==> src/rtl/pipe_exe_div_if.sv <==
// ---------------------------------------------------------------------------
// pipe_exe_div_if
// Bundles the execute-stage divide request and the divider's results.
//   master (pipeline side): drives Ediv, Esign, Ea, Eb, cancel;
//                           reads stall, busy, done, quotient, remainder.
//   slave  (divider side) : the reverse direction.
// ---------------------------------------------------------------------------
interface pipe_exe_div_if #(
  parameter int WIDTH = 32
);
  logic             Ediv;       // divide instruction in execute (start request)
  logic             Esign;      // 1 = signed DIV, 0 = unsigned DIVU
  logic [WIDTH-1:0] Ea;         // dividend
  logic [WIDTH-1:0] Eb;         // divisor
  logic             cancel;     // execute-stage flush
  logic             stall;      // hold PC, IF/ID and D/E this cycle
  logic             busy;       // divider FSM not idle
  logic             done;       // results valid this cycle (one-cycle pulse)
  logic [WIDTH-1:0] quotient;   // result for LO
  logic [WIDTH-1:0] remainder;  // result for HI

  modport master (
    output Ediv, Esign, Ea, Eb, cancel,
    input  stall, busy, done, quotient, remainder
  );

  modport slave (
    input  Ediv, Esign, Ea, Eb, cancel,
    output stall, busy, done, quotient, remainder
  );
endinterface

==> src/rtl/pipe_exe_div.sv <==
// ---------------------------------------------------------------------------
// pipe_exe_div
// Multi-cycle radix-2 restoring divider for DIV/DIVU in the execute stage.
// A request taken in IDLE runs WIDTH shift/subtract steps in CALC, applies
// sign correction (or the divide-by-zero result) in FIX, and pulses done in
// DONE. While a request waits or runs, stall holds the front of the pipe.
// Ports:
//   clk  : rising-edge clock
//   rst  : asynchronous active-high reset
//   bus  : slave side of pipe_exe_div_if
//          in : Ediv, Esign, Ea, Eb, cancel
//          out: stall, busy, done, quotient, remainder
// ---------------------------------------------------------------------------
module pipe_exe_div #(
  parameter int WIDTH = 32,
  parameter int CNT_W = 6
) (
  input  logic           clk,
  input  logic           rst,
  pipe_exe_div_if.slave  bus
);

  typedef enum logic [1:0] {IDLE, CALC, FIX, DONE} state_t;

  state_t           state_q;
  logic [CNT_W-1:0] cnt_q;
  logic [WIDTH-1:0] rem_q;       // partial remainder
  logic [WIDTH-1:0] dvd_q;       // dividend shifting out, quotient shifting in
  logic [WIDTH-1:0] dvs_q;       // divisor magnitude
  logic [WIDTH-1:0] ea_q;        // original dividend, returned as remainder on div0
  logic             neg_quo_q;   // quotient must be negated
  logic             neg_rem_q;   // remainder must be negated
  logic             div0_q;
  logic [WIDTH-1:0] quo_q;
  logic [WIDTH-1:0] rmd_q;
  logic             done_q;

  // Operand magnitudes. |0x80000000| stays 0x80000000 and is then treated
  // as unsigned by the WIDTH+1 compare below.
  logic             a_neg_d, b_neg_d;
  logic [WIDTH-1:0] a_abs_d, b_abs_d;

  always_comb begin
    a_neg_d = bus.Esign & bus.Ea[WIDTH-1];
    b_neg_d = bus.Esign & bus.Eb[WIDTH-1];
    a_abs_d = a_neg_d ? (~bus.Ea + 1'b1) : bus.Ea;
    b_abs_d = b_neg_d ? (~bus.Eb + 1'b1) : bus.Eb;
  end

  // One restoring step: shift {rem,dvd} left, trial-subtract the divisor.
  logic [WIDTH:0]   rem_sh_d;
  logic             take_d;
  logic [WIDTH-1:0] rem_d;
  logic [WIDTH-1:0] dvd_d;

  always_comb begin
    rem_sh_d = {rem_q, dvd_q[WIDTH-1]};
    take_d   = (rem_sh_d >= {1'b0, dvs_q});
    // When the subtract is taken the difference is below the divisor, so
    // its upper bit is always zero and the low WIDTH bits are exact.
    rem_d    = take_d ? (rem_sh_d[WIDTH-1:0] - dvs_q) : rem_sh_d[WIDTH-1:0];
    dvd_d    = {dvd_q[WIDTH-2:0], take_d};
  end

  // Final result selection applied in FIX.
  logic [WIDTH-1:0] quo_fix_d;
  logic [WIDTH-1:0] rmd_fix_d;

  always_comb begin
    if (div0_q) begin
      quo_fix_d = '1;
      rmd_fix_d = ea_q;
    end else begin
      quo_fix_d = neg_quo_q ? (~dvd_q + 1'b1) : dvd_q;
      rmd_fix_d = neg_rem_q ? (~rem_q + 1'b1) : rem_q;
    end
  end

  always_ff @(posedge clk or posedge rst) begin
    if (rst) begin
      state_q   <= IDLE;
      cnt_q     <= '0;
      rem_q     <= '0;
      dvd_q     <= '0;
      dvs_q     <= '0;
      ea_q      <= '0;
      neg_quo_q <= 1'b0;
      neg_rem_q <= 1'b0;
      div0_q    <= 1'b0;
      quo_q     <= '0;
      rmd_q     <= '0;
      done_q    <= 1'b0;
    end else begin
      done_q <= 1'b0;
      if (bus.cancel) begin
        // Flush wins over everything, including a start in IDLE.
        state_q <= IDLE;
      end else begin
        unique case (state_q)
          IDLE: begin
            if (bus.Ediv) begin
              dvd_q     <= a_abs_d;
              dvs_q     <= b_abs_d;
              ea_q      <= bus.Ea;
              neg_quo_q <= bus.Esign & (bus.Ea[WIDTH-1] ^ bus.Eb[WIDTH-1]);
              neg_rem_q <= a_neg_d;
              div0_q    <= (bus.Eb == '0);
              rem_q     <= '0;
              cnt_q     <= '0;
              state_q   <= CALC;
            end
          end
          CALC: begin
            rem_q <= rem_d;
            dvd_q <= dvd_d;
            cnt_q <= cnt_q + 1'b1;
            if (cnt_q == CNT_W'(WIDTH - 1)) begin
              state_q <= FIX;
            end
          end
          FIX: begin
            quo_q   <= quo_fix_d;
            rmd_q   <= rmd_fix_d;
            done_q  <= 1'b1;
            state_q <= DONE;
          end
          DONE: begin
            // Ediv still high here belongs to the divide just finished.
            state_q <= IDLE;
          end
          default: state_q <= IDLE;
        endcase
      end
    end
  end

  // Stall is combinational so the divide is held in D/E from its first
  // cycle; it drops in DONE so the pipeline advances at that edge. It is
  // also forced low while reset is asserted so every output reads zero.
  assign bus.stall     = bus.Ediv & (state_q != DONE) & ~bus.cancel & ~rst;
  assign bus.busy      = (state_q != IDLE);
  assign bus.done      = done_q;
  assign bus.quotient  = quo_q;
  assign bus.remainder = rmd_q;

endmodule
==> src/flat_wrapper.sv <==
// flat-port wrapper written by rule: the top's interface ports become plain ports
module pipe_exe_div_flat 
#(
  parameter int WIDTH = 32,
  parameter int CNT_W = 6
)
  (clk, rst, bus_Ediv, bus_Esign, bus_Ea, bus_Eb, bus_cancel, bus_stall, bus_busy, bus_done, bus_quotient, bus_remainder);
  pipe_exe_div_if #(.WIDTH(WIDTH)) bus_i ();
  input  logic clk;
  input  logic rst;
  input wire logic [$bits(bus_i.Ediv)-1:0] bus_Ediv;
  input wire logic [$bits(bus_i.Esign)-1:0] bus_Esign;
  input wire logic [$bits(bus_i.Ea)-1:0] bus_Ea;
  input wire logic [$bits(bus_i.Eb)-1:0] bus_Eb;
  input wire logic [$bits(bus_i.cancel)-1:0] bus_cancel;
  output wire logic [$bits(bus_i.stall)-1:0] bus_stall;
  output wire logic [$bits(bus_i.busy)-1:0] bus_busy;
  output wire logic [$bits(bus_i.done)-1:0] bus_done;
  output wire logic [$bits(bus_i.quotient)-1:0] bus_quotient;
  output wire logic [$bits(bus_i.remainder)-1:0] bus_remainder;
  assign bus_i.Ediv = bus_Ediv;
  assign bus_i.Esign = bus_Esign;
  assign bus_i.Ea = bus_Ea;
  assign bus_i.Eb = bus_Eb;
  assign bus_i.cancel = bus_cancel;
  assign bus_stall = bus_i.stall;
  assign bus_busy = bus_i.busy;
  assign bus_done = bus_i.done;
  assign bus_quotient = bus_i.quotient;
  assign bus_remainder = bus_i.remainder;
  pipe_exe_div #(.WIDTH(WIDTH), .CNT_W(CNT_W)) u_core (.clk(clk), .rst(rst), .bus(bus_i));
endmodule
==> config.mk <==
export PLATFORM = asap7
export DESIGN_NAME = pipe_exe_div_flat
export DESIGN_NICKNAME = d
export VERILOG_FILES = /design/src/rtl/pipe_exe_div_if.sv /design/src/rtl/pipe_exe_div.sv /design/src/flat_wrapper.sv
export SDC_FILE = /design/constraint.sdc
export NUM_CORES = 1
export LEC_CHECK = 0
export ABC_AREA = 0
export BUFFER_PORTS_ARGS = -buffer_cell BUFx2_ASAP7_75t_R
export CAP_MARGIN = 20
export CORE_AREA = 1.5 1.5 21.9 22.1
export CORNER = BC
export DETAILED_ROUTE_END_ITERATION = 7
export DIE_AREA = 0 0 23.4 23.6
export PLACE_DENSITY_LB_ADDON = 0.05
export SYNTH_ARGS = -nofsm -noshare
export SYNTH_HDL_FRONTEND = slang
export SYNTH_SLANG_ARGS = --single-unit
==> constraint.sdc <==
# times in ps, capacitances in fF
create_clock -name clk -period 800 [get_ports clk]
set_input_delay 120 -clock clk [delete_from_list [all_inputs] [get_ports clk]]
set_output_delay 120 -clock clk [all_outputs]
set_load 0.5 [all_outputs]
==> run metrics, run 1 <==
status=complete, no violations; sequential share of the synthesized area=35.4%; routability cong.=between 0.5 and 0.6; M3 wire length=2.43 mm; Final Hold Viols=0; initial core utilization=~53%; synth top area cells=DFFASRHQNx1, XNOR2x2, OA21x2; crit path launch type=flop; root buf cell=BUFx4; asr flop ratio synth=100%; measured slew at the worst slew-check pin=roughly 210 ps; Final nets=1903; Wirelength per Cell=approximately 2.5 um; Post-Synthesis Cell Area=218 um^2; cell taking the most area after synthesis=DFFASRHQNx1; TritonCTS clock tree=built; total gr overflow=0; M4 WL post-DR=around 520 um; Die Wd=roughly 23 um; Max Clk Rate=2.41 GHz; Distinct cells, synth=41; Post-CTS Setup Bufs=0; overall global routing resource usage=10.5%; PortBufs=between 100 and 150; number of CTS-inserted buffers=26; M2 wire length=about 1.9 mm; cell area power density=around 7400 nW/um^2; via/cell ratio=about 8; crit end category=flop; hpwl dp=around 3.7 mm; core footprint=412 um^2; setup repair after global routing missed its margin=false; Die ar.=about 550 um^2; Antenna Cells=0; FF+latch area=slightly below 80 um^2; Setup CP Type=flop to flop; first-pass GRT wire length=roughly 7.7 mm; Critical Path AT=479 ps; Gate Count Post-Synth=~1600; pin count of the biggest net entering global routing=80; Lkg Pwr=approximately 140 nW; Filler Cell Count=2298; row count=75; final setup vio count=0; # resized after CTS=0; worst vdd ir=approximately 2.1 mV; Final ANT Viol Nets=0; hold crit path type=flop to flop; layout cell share with drive strength beyond 1=roughly 37%; area growth from synthesis to layout=11.1%; Bufs on Longest Clock Path=3; min Tclk post-route=approximately 420 ps; Multi-input gate area=127 um^2; worst reg2reg path depth=5; drt initial violations=between 500 and 600; H-tree depth=1; I/O pin count=between 100 and 150; worst-skew pair later-pin latency=78 ps; total power=between 1.5 and 2 mW; Hold Slack=a little under 40 ps; syn avg cell area=between 0.1 and 0.15 um^2; worst-path maximum fanout=39; Synth Register Bits=around 200; clock sink count=roughly 200; Sum Neg Setup Slack=0 ps; final WL=5.02 mm; maxcap violations=0; main flop type after synthesis=DFFASRHQNx1; hold path cells=1; synthesis warning total=1; top-area cell type share of the netlist area=between 30% and 40%; number of remaining DRC errors=0; final core utilization=roughly 59%; number of detailed-route iterations in the first pass=4; Worst Skew=5.96 ps; DIE HEIGHT=23.6 um; Vias=about 16000; Max-slew headroom=between 30% and 40%; Final period util=52.0%; number of global-route vias before repair=13900; CP required=~860 ps; Clock transition at path regs=12 ps; cts hold-fix bufs=0; Max Slew Vio Count=0
==> cells in the mapped netlist, types with 2 or more instances <==
cell and count:
DFFASRHQNx1 204, XNOR2x2 152, INVx1 137, OA21x2 113
BUFx2 105, AO21x1 104, NAND2x1 87, AND2x2 86
OAI21x1 69, OR3x1 63, OR2x2 57, AND3x1 54
AO221x1 49, AO32x1 40, OA211x2 31, NOR2x1 27
AND4x1 26, AOI22x1 24, XOR2x2 22, AOI21x1 21
AO22x1 19, OR4x1 11, AOI211x1 10, AND5x1 9
MAJx2 9, AO31x2 7, OR5x1 5, AO211x2 3
NAND3x1 3, NOR3x1 3, BUFx3 2, BUFx6f 2
OA22x2 2, OA31x2 2
==> state kept, by name (all words and copies together), names as in the netlist <==
register and cells:
u_core.bus.quotient 32, u_core.bus.remainder 32, u_core.dvd_q 32, u_core.dvs_q 32, u_core.ea_q 32, u_core.rem_q 32
u_core.cnt_q 6, u_core.state_q 2, u_core.bus.done 1, u_core.div0_q 1, u_core.neg_quo_q 1, u_core.neg_rem_q 1
==> final cells by class <==
cell class	instances	share of cell area, %
sequential	204	31.9
tap	150	1.80
tie	204	3.68
multi-input combinational	1114	52.3
timing repair buffer	146	4.48
clock buffer	45	3.17
clock inverter	3	0.211
inverter	137	2.48
==> cells in the final DEF, fill, tap and decap left out, drive strengths merged, types with 5 or more instances in the layout <==
| master | Yosys | routed |
|---|---|---|
| AND4 | 26 | 26 |
| NOR2 | 27 | 27 |
| XNOR2 | 152 | 152 |
| XOR2 | 22 | 22 |
| BUF | 109 | 191 |
| AND5 | 10 | 10 |
| NAND2 | 87 | 87 |
| AOI21 | 21 | 21 |
| OA21 | 113 | 113 |
| OR4 | 11 | 11 |
| INV | 137 | 139 |
| AND3 | 54 | 54 |
| AO22 | 19 | 19 |
| AND2 | 86 | 86 |
| OAI21 | 69 | 69 |
| OR3 | 63 | 63 |
| DFFASRHQN | 204 | 204 |
| AO31 | 7 | 7 |
| AOI22 | 24 | 24 |
| OA211 | 31 | 31 |
| AO32 | 40 | 40 |
| AOI211 | 10 | 10 |
| OR5 | 5 | 5 |
| OR2 | 57 | 57 |
| AO221 | 49 | 49 |
| TIEHI | 1 | 204 |
| MAJ | 9 | 9 |
| AO21 | 105 | 105 |
==> power by group <==
group	internal [mW]	switching [mW]
clock network	0.251	0.152
logic	0.403	0.290
registers	0.525	0.161
total	1.18	0.604
==> stage by stage <==
step	setup slack (ps)	instances	area, um^2
floorplan	57.3	1768	227
global placement	391	1955	234
detailed placement	388	1955	234
CTS	399	2003	242
global route	374	2003	242
finish	384	2003	242
==> cell families after synthesis <==
logic type / Yosys count / synth area share, %
simple gates: 432 / 18.1
other cells: 1 / 0.0201
buf+inv: 246 / 6.47
flops: 204 / 35.4
compound gates: 498 / 26.6
xor+xnor: 174 / 12.8
fa+ha+maj: 10 / 0.635
==> worst paths after layout <==
| path | start | endpoint | slack [ps] |
|---|---|---|---|
| setup / recovery | u_core.state_q[0]$_DFFE_PP0P_ | u_core.dvs_q[29]$_DFFE_PP0P_ | 384 |
| hold / removal | u_core.bus.quotient[12]$_DFFE_PP0P_ | u_core.bus.quotient[12]$_DFFE_PP0P_ | 39 |
| setup reg to reg | u_core.state_q[0]$_DFFE_PP0P_ | u_core.dvs_q[29]$_DFFE_PP0P_ | 384 |
| hold reg to reg | u_core.bus.quotient[12]$_DFFE_PP0P_ | u_core.bus.quotient[12]$_DFFE_PP0P_ | 39 |
| max in group asynchronous | rst | u_core.ea_q[21]$_DFFE_PP0P_ | 630 |
| min in group asynchronous | rst | u_core.rem_q[28]$_DFFE_PP0P_ | 51 |
==> worst max-delay path, cell delays in order (launching register included) <==
cell         delay (ps)
DFFASRHQNx1          64
INVx1                78
NAND2x1             121
AND2x2               63
AND4x1               35
AOI211x1              8
==> routing by layer <==
| layer | up-vias | track usage (%) | share of wire (%) |
|---|---|---|---|
| M7 | - | 0 | 0 |
| M6 | 0 | 0 | 0 |
| M5 | 0 | 2.36 | 3.2 |
| M4 | 141 | 2.59 | 10 |
| M3 | 1031 | 20.9 | 48 |
| M2 | 9067 | 25.7 | 38 |
| M1 | 5827 | - | - |
(Power assumes the default switching activity.)
==> run 2: changes to the inputs <==
==> constraint.sdc (replaced) <==
# times in ps, capacitances in fF
create_clock -name clk -period 430 [get_ports clk]
set_input_delay 64.5 -clock clk [delete_from_list [all_inputs] [get_ports clk]]
set_output_delay 64.5 -clock clk [all_outputs]
set_load 0.5 [all_outputs]
==> run 2 against run 1 <==
  * Fmax grew 17%
  * Critical path depth grew 5
  * Die area is the same
  * Via count shrank 0.56%
  * Clock skew shrank 0.79 ps
  * Routed wire length grew 1.0%
  * Clock power grew 67%
  * Combinational power grew 87%
  * Flip-flop and latch count is the same
  * Sequential share of layout area is the same
  * First-iteration DRC count shrank 14%
  * Core utilization is the same
==> run metrics, run 2 (same netlist as run 1, synthesis figures left out) <==
H-tree depth=1; crit end category=flop; status=complete, no violations; crit path launch type=flop; number of remaining DRC errors=0; Reg-to-Reg End=u_core.rem_q[31]$_DFFE_PP0P_; Final Non-Filler Cells=a little over 2000; CP peak stage delay=around 70 ps; total power=between 3 and 4 mW; Bufs on Longest Clock Path=3; Final period util=between 80% and 90%; Top delay family on crit path=simple AND/OR/NAND/NOR gates; Clock transition at path regs=approximately 12 ps; Setup CP Type=flop to flop; Reg2Reg Setup Slack=approximately 75 ps; number of CTS-inserted buffers=26; most frequent cells in the layout=DFFASRHQNx1, TIEHIx1, XNOR2x2; final WL=roughly 5 mm; post-placement cell count=about 2000; Final nets=around 1900; Max Slew Vio Count=0; critical path's slowest cell=DFFASRHQNx1; worst-path maximum fanout=between 40 and 50; Vias=16000; placed standard-cell area=roughly 240 um^2; via/cell ratio=~8; Sum Neg Setup Slack=0 ps; area growth from synthesis to layout=11.1%; root buf cell=BUFx4; Max Clk Rate=~2.8 GHz; setup repair after global routing missed its margin=false; Critical Path AT=about 420 ps; min Tclk post-route=around 360 ps; DIE HEIGHT=approximately 24 um; worst reg2reg path depth=10; Worst Skew=5.17 ps; FF-to-FF Start=u_core.dvs_q[22]$_DFFE_PP0P_; Antenna Cells=0; Die Wd=around 23 um; row count=between 70 and 80; Die ar.=approximately 550 um^2; measured slew at the worst slew-check pin=roughly 210 ps; I/O pin count=136; Design Area, Final=242 um^2; hold crit path type=input pin to asynchronous set/reset pin; M2 wire length=roughly 2 mm; maxcap violations=0; Worst Path Buf+Inv=1; initial core utilization=between 50% and 60%; number of global-route vias before repair=approximately 14000; Wirelength per Cell=between 2 and 3 um; routability cong.=0.605; worst vdd ir=roughly 4.8 mV; Setup WS pre-CTS=75.4 ps; layout cell share with drive strength beyond 1=a little under two fifths; Final Worst Setup Slack=between 70 and 80 ps; core footprint=412 um^2; clock sink count=between 200 and 250; M4 WL post-DR=473 um; total gr overflow=0; number of detailed-route iterations in the first pass=4; drt initial violations=448; TritonCTS clock tree=built; hpwl dp=3.77 mm; final setup vio count=0; Max-slew headroom=between 30% and 40%; Final ANT Viol Nets=0; Lkg Pwr=138 nW; Crit. Startpoint=u_core.dvs_q[22]$_DFFE_PP0P_; Final Hold Viols=0; pin count of the biggest net entering global routing=85; PortBufs=roughly 140; first-pass GRT wire length=~7.8 mm; # resized after CTS=0; overall global routing resource usage=about a tenth; worst-skew pair later-pin latency=about 74 ps; CP cell instances=XNOR2x2, AND4x1, AND2x2, AND5x1, AO21x1, AO221x1, NOR2x1, BUFx6f, OR4x1, AO32x1; M3 wire length=between 2 and 2.5 mm; cell area power density=~13000 nW/um^2; CP required=497 ps
==> run 2: cell count changes in the layout (fill, tap and decap cells not counted), sizes merged <==
cell | before | now
BUF | 191 | 203
CKINVDC | 1 | 0
==> run 2: per-layer routing <==
layer / part of all wire, % / global-route usage, %
M2: 39 / 26.4
M7: 0 / 0
M5: 3.3 / 2.14
M4: 9.3 / 2.36
M6: 0.020 / 0
M3: 48 / 21.2
==> run 2: tightest hold or removal path: cells and delay by family <==
kind	cells	cell delay, ps
buffers and inverters	3	36
==> run 2: final cells by class <==
type / instances / area [um^2]
Clock buffer: 44 / 6.84
Clock inverter: 2 / 0.146
Fill cell: 2276 / 170
Inverter: 137 / 6.04
Multi-Input combinational cell: 1114 / 127
Sequential cell: 204 / 77.3
Tap cell: 150 / 4.37
Tie cell: 204 / 8.92
Timing Repair Buffer: 159 / 12.1
==> run 2: through the flow <==
| step | utilization [%] | hold slack, ps |
|---|---|---|
| final | 58.8 | 5.75 |
| after global routing | 58.8 | 0.654 |
| after CTS | 58.8 | 2.14 |
| after detailed placement | 57.1 | 38.5 |
| after global placement | 57.1 | 38.2 |
| after floorplan | - | 36.9 |
==> run 2: worst max-delay path by stage <==
stage | end | slack, ps | cells after the start
after floorplan | bus_stall | 34 | 2
after global placement | u_core.dvs_q[31]$_DFFE_PP0P_ | 78 | 10
after detailed placement | u_core.dvs_q[31]$_DFFE_PP0P_ | 75 | 10
after CTS | u_core.bus.remainder[31]$_DFFE_PP0P_ | 83 | 9
after global routing | u_core.bus.remainder[31]$_DFFE_PP0P_ | 71 | 9
final | u_core.rem_q[31]$_DFFE_PP0P_ | 75 | 10
==> run 2: timing repair <==
item,CTS,global route
hold endpoints to repair,7,0
setup buffers,0,0
hold buffers,2,0
==> run 2: power by group <==
group | internal [mW] | total (mW) | switching, mW
combinational | 0.748 | 1.30 | 0.552
clock | 0.403 | 0.671 | 0.268
sequential | 0.978 | 1.27 | 0.293
==> run 3: changes to the inputs <==
==> constraint.sdc (replaced) <==
# times in ps, capacitances in fF
create_clock -name clk -period 290 [get_ports clk]
set_input_delay 43.5 -clock clk [delete_from_list [all_inputs] [get_ports clk]]
set_output_delay 43.5 -clock clk [all_outputs]
set_load 0.5 [all_outputs]
==> run 3 against run 2 <==
  * The run now ends with negative setup slack unresolved
  * Largest cell class unchanged
  * Core utilization up 5.1 points
  * Die area unchanged
  * Total power up 54%
  * First-iteration DRC count down 5.4%
==> run metrics, run 3 (same netlist as run 1, synthesis figures left out) <==
cell area power density=18900 nW/um^2; maxcap violations=0; critical path's slowest cell=DFFASRHQNx1; worst vdd ir=slightly above 7 mV; Sum Neg Setup Slack=-1.89 ps; worst-skew pair later-pin latency=roughly 75 ps; Die ar.=552 um^2; Wirelength per Cell=about 2.4 um; first-pass GRT wire length=roughly 8.3 mm; most frequent cells in the layout=BUFx2, DFFASRHQNx1, TIEHIx1; Top cell by count, worst path=AND4x2; initial core utilization=about 53%; Final ANT Viol Nets=0; Max Clk Rate=~3.4 GHz; core footprint=approximately 410 um^2; commonest non-fill, non-tap cell in the layout=BUFx2; Max Slew Vio Count=0; total gr overflow=0; crit path launch type=flop; area growth from synthesis to layout=20.8%; Final nets=between 2000 and 2500; H-tree depth=1; final setup vio count=4; pin count of the biggest net entering global routing=94; CP cell instances=BUFx3, AND4x2, AND4x2, AND4x2, AND5x2, AND4x1, AO21x1, XNOR2x2, AO221x1, INVx1; overall global routing resource usage=a little under an eighth; root buf cell=BUFx4; row count=75; I/O pin count=between 100 and 150; clock sink count=approximately 200; DIE HEIGHT=around 24 um; Vias=about 17000; number of global-route vias before repair=15200; layout cell share with drive strength beyond 1=a little under half; Psw=around 1.7 mW; Final period util=100%; Reg-to-Reg End=u_core.bus.remainder[31]$_DFFE_PP0P_; drt initial violations=about 420; Clock Power Share=19.5%; final WL=approximately 5.4 mm; crit end category=flop; Final Hold Viols=0; hold path startpoint=bus_Eb[7]; number of CTS-inserted buffers=26; CP required=roughly 350 ps; Die Wd=about 23 um; Critical Path AT=approximately 350 ps; register share of total power=35.5%; FF-to-FF Start=u_core.rem_q[2]$_DFFE_PP0P_; Worst Hold Path EP=u_core.dvs_q[7]$_DFFE_PP0P_; Cell Int Power=3.30 mW; hold crit path type=input pin to flop; worst-path maximum fanout=3; PortBufs=~140; Max-slew headroom=a little over a quarter; Comb pwr share=roughly 45%; Antenna Cells=0; CP peak stage delay=around 47 ps; Final Non-Filler Cells=around 2300; Sw Share=between 30% and 40%; min Tclk post-route=between 200 and 300 ps; worst reg2reg path depth=10; Lkg Pwr=about 160 nW; hpwl dp=approximately 4.1 mm; TritonCTS clock tree=built; hold path cells=3; Reg2Reg Setup Slack=-0.7 ps; failing checks=negative setup slack; Bufs on Longest Clock Path=3; status=complete, but fails checks; Worst Skew=~6.6 ps; Setup WS pre-CTS=-11.4 ps; Clock transition at path regs=between 10 and 15 ps; post-placement cell count=roughly 2100; measured slew at the worst slew-check pin=around 230 ps; via/cell ratio=between 7 and 8; number of remaining DRC errors=0; routability cong.=around 0.60; Setup CP Type=flop to flop; Final Worst Setup Slack=-0.691 ps; setup repair after global routing missed its margin=true; number of detailed-route iterations in the first pass=4
run 3: cell count changes in the layout (fill, tap and decap cells not counted), sizes merged:
cell / before / now
INV: 139 / 137
BUF: 203 / 448
run 3: how the worst max path moves through the flow:
stage / endpoint / from / depth (start not counted)
final: u_core.bus.remainder[31]$_DFFE_PP0P_ / u_core.rem_q[2]$_DFFE_PP0P_ / 10
after floorplan: u_core.bus.remainder[31]$_DFFE_PP0P_ / u_core.rem_q[0]$_DFFE_PP0P_ / 10
after CTS: u_core.rem_q[22]$_DFFE_PP0P_ / u_core.dvs_q[0]$_DFFE_PP0P_ / 12
after global placement: u_core.dvs_q[31]$_DFFE_PP0P_ / bus_Eb[0] / 10
after global routing: u_core.rem_q[24]$_DFFE_PP0P_ / u_core.rem_q[0]$_DFFE_PP0P_ / 9
after detailed placement: u_core.dvs_q[31]$_DFFE_PP0P_ / bus_Eb[0] / 10
run 3: worst max-delay path: cells and delay by family (launching register included):
kind                      cells  cell delay, ps
and+or+nand+nor               5             140
AOI/OAI and AO/OA             2              36
xor gates and xnor gates      1              25
buffers and inverters         2              24
DFF                           1              47
run 3: what timing repair did:
item,CTS,global route
setup endpoints to repair,11,32
cloned,1,2
gates resized for setup,4,6
hold buffers,77,5
hold endpoints to repair,55,5
pin swaps,3,9
setup buffers,3,10
run 3: layout make-up:
class                           instances  area [um^2]
Fill cell                            2301          149
Multi-Input combinational cell       1114          127
Sequential cell                       204         77.3
Timing Repair Buffer                  406         33.1
Tie cell                              204         8.92
Clock buffer                           42         6.63
Inverter                              137         6.07
Tap cell                              150         4.37
run 3: routing by layer:
metal  GRT usage (%)  vias up  routed length (um)
M7                 0        -                   0
M6                 0        0                   0
M5              2.24        2                 173
M4              2.25      141                 573
M3              23.1     1122                2640
M2              28.3     9709                2060
M1                 -     6341                   -
run 3: power groups by stage:
stage,Combinational [mW],Sequential (mW),Clock (mW)
2_1_floorplan,1.66,1.77,0
3_3_place_gp,2.18,1.79,0
3_5_place_dp,2.19,1.79,0
4_1_cts,2.24,1.77,0.979
5_1_grt,2.34,1.79,1.02
6_report,2.24,1.77,0.972
run 3: stage by stage:
stage	util [%]	total power, mW	cell area, um^2	hold slack, ps
after global placement	60.5	3.97	249	38.2
after CTS	63.6	4.99	262	0.0338
after floorplan	-	3.43	227	36.9
final	63.9	4.99	264	5.34
after global routing	63.9	5.16	264	0.129
after detailed placement	60.5	3.99	249	38.4
